## src/rtl/mlc_seq_ctrl.sv

```systemverilog
// Sequencer for the MLC sensor front end: powers the rails, loads each channel's
// register file over SPI, triggers a capture and drains the capture buffer one word at a time.
module mlc_seq_ctrl #(
  parameter int         NUM_CH       = 4,
  parameter int         NUM_REGS     = 32,
  parameter logic [4:0] RES_ADDR     = 5'h03,
  parameter int         WORDS_PER_CH = 256,
  parameter int         PWR_WAIT     = 1000,
  parameter int         OUT_W        = 64
) (
  input  logic              sys_clk,
  input  logic              rst,
  input  logic [2:0]        mlc_cmd,
  input  logic [3:0]        mlc_res,
  input  logic              mlc_en,
  output logic              mlc_idle,
  output logic [3:0]        mlc_state,
  output logic              mlc_5v_en,
  output logic              mlc_3p3v_12v_en,
  output logic              spi_en,
  output logic              spi_rd_wr,
  output logic [4:0]        spi_addr,
  output logic [7:0]        spi_data,
  input  logic              spi_done,
  output logic [NUM_CH-1:0] spi_ch_sel,
  output logic [5:0]        reg_idx,
  input  logic [4:0]        reg_addr,
  input  logic [7:0]        reg_data,
  input  logic              rx_if_rdy,
  output logic              cap_start,
  input  logic              cap_done,
  output logic              cap_rd_en,
  input  logic [OUT_W-1:0]  cap_rd_data,
  output logic [OUT_W-1:0]  mlc_data,
  output logic              mlc_data_valid,
  input  logic              ddr3_ack
);

  localparam int TOTAL_WORDS = NUM_CH * WORDS_PER_CH;
  localparam int PW_W        = $clog2(PWR_WAIT + 1);
  localparam int WC_W        = $clog2(TOTAL_WORDS + 1);
  localparam int CH_W        = (NUM_CH > 1) ? $clog2(NUM_CH) : 1;

  localparam logic [PW_W-1:0] PWR_LAST  = PW_W'(PWR_WAIT - 1);
  localparam logic [5:0]      REG_LAST  = 6'(NUM_REGS - 1);
  localparam logic [CH_W-1:0] CH_LAST   = CH_W'(NUM_CH - 1);
  localparam logic [WC_W-1:0] WORD_LAST = WC_W'(TOTAL_WORDS - 1);

  localparam logic [2:0] CMD_CONFIG     = 3'd1;
  localparam logic [2:0] CMD_CAPTURE    = 3'd2;
  localparam logic [2:0] CMD_POWER_DOWN = 3'd3;

  typedef enum logic [3:0] {
    IDLE       = 4'd0,
    PWR_5V     = 4'd1,
    PWR_AUX    = 4'd2,
    CFG_ISSUE  = 4'd3,
    CFG_WAIT   = 4'd4,
    ARM        = 4'd5,
    CAPTURE    = 4'd6,
    DRAIN_RD   = 4'd7,
    DRAIN_HOLD = 4'd8,
    PWR_OFF    = 4'd9
  } state_t;

  state_t state, next_state;

  logic [3:0]       res_q;
  logic             is_capture;
  logic [PW_W-1:0]  pwr_cnt;
  logic [5:0]       reg_cnt;
  logic [CH_W-1:0]  ch_cnt;
  logic [WC_W-1:0]  word_cnt;
  logic             rail_5v;
  logic             rail_aux;
  logic [4:0]       addr_q;
  logic [7:0]       data_q;
  logic             rd_pend;
  logic             cap_start_q;
  logic [OUT_W-1:0] data_out_q;
  logic             valid_q;

  logic       rails_on;
  logic       pwr_done;
  logic       last_reg;
  logic       last_ch;
  logic       last_word;
  logic       is_cfg_cmd;
  logic [7:0] cfg_data;

  assign rails_on   = rail_5v & rail_aux;
  assign pwr_done   = (pwr_cnt == PWR_LAST);
  assign last_reg   = (reg_cnt == REG_LAST);
  assign last_ch    = (ch_cnt == CH_LAST);
  assign last_word  = (word_cnt == WORD_LAST);
  assign is_cfg_cmd = (mlc_cmd == CMD_CONFIG) || (mlc_cmd == CMD_CAPTURE);
  assign cfg_data   = (reg_addr == RES_ADDR) ? {4'h0, res_q} : reg_data;

  always_ff @(posedge sys_clk) begin
    if (rst) state <= IDLE;
    else     state <= next_state;
  end

  always_comb begin
    next_state = state;
    case (state)
      IDLE: begin
        if (mlc_en) begin
          if (is_cfg_cmd)                     next_state = rails_on ? CFG_ISSUE : PWR_5V;
          else if (mlc_cmd == CMD_POWER_DOWN) next_state = PWR_OFF;
        end
      end
      PWR_5V:     if (pwr_done) next_state = PWR_AUX;
      PWR_AUX:    if (pwr_done) next_state = CFG_ISSUE;
      CFG_ISSUE:  next_state = CFG_WAIT;
      CFG_WAIT: begin
        if (spi_done) begin
          if (last_reg && last_ch) next_state = is_capture ? ARM : IDLE;
          else                     next_state = CFG_ISSUE;
        end
      end
      ARM:        if (rx_if_rdy) next_state = CAPTURE;
      CAPTURE:    if (cap_done)  next_state = DRAIN_RD;
      DRAIN_RD:   if (rd_pend)   next_state = DRAIN_HOLD;
      DRAIN_HOLD: if (ddr3_ack)  next_state = last_word ? IDLE : DRAIN_RD;
      PWR_OFF:    if (!rail_5v || pwr_done) next_state = IDLE;
      default:    next_state = IDLE;
    endcase
  end

  // Counters, rails and the output word; a single word is in flight between read and ack.
  always_ff @(posedge sys_clk) begin
    if (rst) begin
      res_q       <= '0;
      is_capture  <= 1'b0;
      pwr_cnt     <= '0;
      reg_cnt     <= '0;
      ch_cnt      <= '0;
      word_cnt    <= '0;
      rail_5v     <= 1'b0;
      rail_aux    <= 1'b0;
      addr_q      <= '0;
      data_q      <= '0;
      rd_pend     <= 1'b0;
      cap_start_q <= 1'b0;
      data_out_q  <= '0;
      valid_q     <= 1'b0;
    end else begin
      cap_start_q <= (state == ARM) && rx_if_rdy;
      case (state)
        IDLE: begin
          if (mlc_en) begin
            res_q      <= mlc_res;
            is_capture <= (mlc_cmd == CMD_CAPTURE);
            pwr_cnt    <= '0;
            reg_cnt    <= '0;
            ch_cnt     <= '0;
            if (is_cfg_cmd && !rails_on)     rail_5v  <= 1'b1;
            if (mlc_cmd == CMD_POWER_DOWN)   rail_aux <= 1'b0;
          end
        end
        PWR_5V: begin
          if (pwr_done) begin
            pwr_cnt  <= '0;
            rail_aux <= 1'b1;
          end else begin
            pwr_cnt <= pwr_cnt + 1'b1;
          end
        end
        PWR_AUX: begin
          if (pwr_done) pwr_cnt <= '0;
          else          pwr_cnt <= pwr_cnt + 1'b1;
        end
        CFG_ISSUE: begin
          addr_q <= reg_addr;
          data_q <= cfg_data;
        end
        CFG_WAIT: begin
          if (spi_done) begin
            if (last_reg) begin
              reg_cnt <= '0;
              ch_cnt  <= last_ch ? '0 : ch_cnt + 1'b1;
            end else begin
              reg_cnt <= reg_cnt + 1'b1;
            end
          end
        end
        CAPTURE: begin
          if (cap_done) word_cnt <= '0;
        end
        DRAIN_RD: begin
          if (!rd_pend) begin
            rd_pend <= 1'b1;
          end else begin
            rd_pend    <= 1'b0;
            data_out_q <= cap_rd_data;
            valid_q    <= 1'b1;
          end
        end
        DRAIN_HOLD: begin
          if (ddr3_ack) begin
            valid_q  <= 1'b0;
            word_cnt <= word_cnt + 1'b1;
          end
        end
        PWR_OFF: begin
          if (!rail_5v || pwr_done) begin
            rail_5v <= 1'b0;
            pwr_cnt <= '0;
          end else begin
            pwr_cnt <= pwr_cnt + 1'b1;
          end
        end
        default: ;
      endcase
    end
  end

  // During the issue cycle the SPI fields come straight from the register file, then from the hold registers.
  assign spi_en          = (state == CFG_ISSUE);
  assign spi_rd_wr       = 1'b0;
  assign spi_addr        = (state == CFG_ISSUE) ? reg_addr : addr_q;
  assign spi_data        = (state == CFG_ISSUE) ? cfg_data : data_q;
  assign spi_ch_sel      = ((state == CFG_ISSUE) || (state == CFG_WAIT)) ? (NUM_CH'(1) << ch_cnt) : '0;
  assign reg_idx         = reg_cnt;
  assign mlc_idle        = (state == IDLE);
  assign mlc_state       = state;
  assign mlc_5v_en       = rail_5v;
  assign mlc_3p3v_12v_en = rail_aux;
  assign cap_start       = cap_start_q;
  assign cap_rd_en       = (state == DRAIN_RD) && !rd_pend;
  assign mlc_data        = data_out_q;
  assign mlc_data_valid  = valid_q;

endmodule

```

## config.mk

```make
export PLATFORM = asap7
export DESIGN_NAME = mlc_seq_ctrl
export DESIGN_NICKNAME = d
export VERILOG_FILES = /design/src/rtl/mlc_seq_ctrl.sv
export SDC_FILE = /design/constraint.sdc
export NUM_CORES = 1
export LEC_CHECK = 0
export BUFFER_PORTS_ARGS = -buffer_cell BUFx2_ASAP7_75t_R
export CORE_MARGIN = 2.5
export CORE_UTILIZATION = 53
export CORNER = BC
export CTS_BUF_LIST = BUFx16f_ASAP7_75t_R
export DETAILED_ROUTE_END_ITERATION = 7
export PLACE_DENSITY = 0.92
export SYNTH_ARGS = -nofsm -noshare
export SYNTH_HDL_FRONTEND = slang
export SYNTH_SLANG_ARGS = --single-unit
```

## constraint.sdc

```tcl
# times in ps, capacitances in fF
create_clock -name sys_clk -period 250 [get_ports sys_clk]
set_clock_uncertainty 5 [all_clocks]
set_input_delay 12.5 -clock sys_clk [delete_from_list [all_inputs] [get_ports sys_clk]]
set_output_delay 12.5 -clock sys_clk [all_outputs]
set_load 0.5 [all_outputs]
```

==> out/qor.tcl <==
set qor(outcome) {finished, final reports clean}
set qor(synth_top_area_frac) 0.4124
set qor(final_period_utilization) 0.9770
set qor(fin_setup_tns_ps) 0
set qor(critical_path_class) {flop to output port}
set qor(route.detailed.wl_per_inst_um) 2.254
set qor(startpoint_type) {flop}
set qor(crit_required_ps) 233
set qor(critical_path.max_stage_delay_ps) 52
set qor(setup_viol_count_final) 0
set qor(cts_clock_pin_slew_for_the_worst_setup_and_hold_paths_ps) 9
set qor(finalPower_mw) 2.609
set qor(sequential_share_of_the_synthesized_area) 0.4124
set qor(nNetsFinal) 1092
set qor(via_count_of_the_first_global_routing_pass) 7194
set qor(fp.dieArea_um2) 311.6
set qor(syn-instance-count) 656
set qor(ir_worst_vdd_uv) 9223
set qor(worst-slew-pin-transition_ps) 79.15
set qor(timing.final.crit_period_ps) 244.3
set qor(final_antenna_net_count) 0
set qor(timing_hold_violations_final) 0
set qor(detailroute.wirelength.m3_um) 1278
set qor(critPathLaunch) {mlc_state[1]}
set qor(root_buffer) {BUFx16f_ASAP7_75t_R}
set qor(cp_max_fo) 10
set qor(worst_slew_slack_as_a_fraction_of_its_limit) 0.7527
set qor(postSynthAreaPerCell_um2) 0.1293
set qor(holdWs_ps) 4.533
set qor(detail_route.iter0.violations) 187
set qor(cts_inserted_buffers) 17
set qor(totalWireLength_um) 2493
set qor(postSynthRegisterBits) 120
set qor(synthesis.area_um2) 84.84
set qor(core.rowCount) 46
set qor(clock_tree.htree_level_count) 4
set qor(grt_usage) 0.09600
set qor(syn-num-nets) 747
set qor(place_congestion) 0.5720
set qor(final_util) 0.7570
set qor(m4_length_um) 289
set qor(unrepaired_setup_endpoints_after_global_routing) {yes}
set qor(worst_r2r_path_depth) 8
set qor(ys_types) 39
set qor(synth.largest_area_cell) {DFFHQNx1_ASAP7_75t_R}
set qor(drv_slew) 0
set qor(synth_flop_cell) {DFFHQNx1_ASAP7_75t_R}
set qor(count_of_cells_along_the_worst_hold_path) 4
set qor(cp.buffers_inverters) 3
set qor(synth_warnings) 1
set qor(via_count_of_the_routed_design) 7397
set qor(chipHeight_um) 17.65
set qor(design.portCount) 190
set qor(detail_route.vias_per_cell) 6.688
set qor(post-route-worst-setup-slack_ps) 5.747
set qor(timing.critical_path.slowest_stage_cell) {DFFHQNx2_ASAP7_75t_R}
set qor(layout_cell_share_with_drive_strength_beyond_1) 0.5533
set qor(synth.cells.most_frequent) {DFFHQNx1_ASAP7_75t_R (120), INVx1_ASAP7_75t_R (116), OA211x2_ASAP7_75t_R (86)}
set qor(tritoncts) {built}
set qor(dr.pass1.iters) 4
set qor(crit_path_arrival_time_ps) 227
set qor(core_um2) 156.3
set qor(synth.most_common_cell) {DFFHQNx1_ASAP7_75t_R}
set qor(grt_max_degree) 43
set qor(cp_cell_sequence) {BUFx3 -> OR3x2 -> INVx2 -> NOR2x1 -> AO21x1 -> BUFx2}
set qor(cts.path.max_buffers) 2
set qor(place.port_buffers) 188
set qor(floorplan.initialDensity) 0.5429
set qor(achievable-frequency_mhz) 4094
set qor(power_leakage_nw) 78.84
set qor(diodes) 0
set qor(r2r_start) {mlc_state[1]}
set qor(crit_cells) 6
set qor(critical_path.top_delay_family) {buffers and inverters}
set qor(wl_m2_um) 716
set qor(power_density_mw_per_mm2) 22060
set qor(drc) 0
set qor(clkSinkCount) 120
set qor(grt_overflow_total) 0
set qor(holdCritStartpoint) {ddr3_ack}
set qor(syn_to_final_growth_pct) 39.44
set qor(grt_pass1_wl_um) 3724
set qor(fp.dieW_um) 17.65
set qor(setup.worst_path.end_class) {output port}
set qor(hpwlAfterDp_um) 1626
set qor(hold_class) {input pin to flop}
set qor(yosys-top-cells-area) {DFFHQNx1_ASAP7_75t_R (41%), OA211x2_ASAP7_75t_R (12%), NAND2x1_ASAP7_75t_R (8.0%)}
set qor(dp_worst_setup_slack_ps) 28.38
set qor(max_cap_viol) 0
set qor(clock_latency_ps) 46
set qor(async_flop_share) 0
==> per-layer routing <==
layer  track usage  vias up  part of all wire
M1               -     2895                 -
M2          0.1598     3801              0.29
M3          0.2078      545              0.51
M4         0.05103      156              0.12
M5         0.04885        0             0.083
M6               0        0                 0
M7               0        -                 0
==> path summary, 6_finish.rpt <==
path,endpoint,slack (ps)
max,spi_addr[1],6
min,mlc_data_valid,5
max reg2reg,is_capture,19
min reg2reg,word_cnt[4],34
==> cell type report <==
type                       instances  area [um^2]
fill                             594        37.97
clock inverter                    11       0.9477
inverter                         120        5.409
timing repair inverter             1      0.05832
tie                                1      0.04374
timing repair buffer             371        27.75
sequential                       120        35.04
tap                               92        2.683
clock buffer                      21        6.736
multi-input combinational        369        39.64
==> worst reg2reg max path: stages (launching register included) <==
cell                  delay, ps
DFFHQNx2_ASAP7_75t_R         50
BUFx3_ASAP7_75t_R            24
AND4x1_ASAP7_75t_R           29
BUFx3_ASAP7_75t_R            19
NAND2x1_ASAP7_75t_R          24
OR4x1_ASAP7_75t_R            33
BUFx2_ASAP7_75t_R            15
AOI21x1_ASAP7_75t_R           8
BUFx2_ASAP7_75t_R            14
==> layout by cell type, fill, tap and decap left out, drive strengths merged <==
cell and n:
NAND2 79, AOI21 9, AO32 2, AO221 1, AND2 27, OA211 86, OR3 14, OR5 16
OR4 11, INV 132, NOR2 16, OR2 5, OA21 7, AO211 2, AO31 7, AND4 7
BUF 392, AO21 21, AND5 4, NAND3 4, TIELO 1, AND3 28, AOI211 3, XNOR2 7
XOR2 1, OAI21 12, DFFHQN 120
==> what timing repair did <==
action                                 in CTS  in global routing
endpoints found under the hold margin      87                  0
setup endpoints to repair                  17                 10
setup buffers                               1                  3
hold buffers                              160                  0
cloned                                      1                  1
resized for setup                           6                  3
pin swaps                                   0                  2
==> cells by family (layout without fill, tap and decap cells) <==
| logic type | after synthesis | in the layout | share of synthesized area |
|---|---|---|---|
| other | 1 | 1 | 0.0005156 |
| xor gates and xnor gates | 8 | 8 | 0.01529 |
| AOI/OAI and AO/OA | 150 | 150 | 0.2133 |
| and+or+nand+nor | 211 | 211 | 0.2382 |
| buffers and inverters | 166 | 524 | 0.1203 |
| DFF | 120 | 120 | 0.4124 |
==> flip-flops by register name, summed over array words and instances, names as in the netlist <==
| signal | cells |
|---|---|
| rd_pend | 1 |
| data_q | 8 |
| mlc_data_valid | 1 |
| reg_idx | 6 |
| word_cnt | 11 |
| mlc_state | 4 |
| mlc_5v_en | 1 |
| cap_start | 1 |
| ch_cnt | 2 |
| is_capture | 1 |
| mlc_3p3v_12v_en | 1 |
| mlc_data | 64 |
| addr_q | 5 |
| res_q | 4 |
| pwr_cnt | 10 |
==> power breakdown <==
| group | total (mW) | internal (mW) | leakage (nW) | switching, mW |
|---|---|---|---|---|
| Sequential | 0.812 | 0.785 | 19.9 | 0.0275 |
| Combinational | 0.611 | 0.306 | 51.4 | 0.305 |
| Clock | 1.19 | 0.788 | 7.55 | 0.398 |
| Total | 2.61 | 1.88 | 78.8 | 0.730 |
==> metrics by stage <==
step                instance area (um^2)  std cells
detailed placement                 98.31        908
floorplan                          84.84        656
CTS                                117.9       1102
global route                       118.3       1106
global placement                   98.31        908
finish                             118.3       1106
No activity file was read; power rests on OpenSTA's default activity.
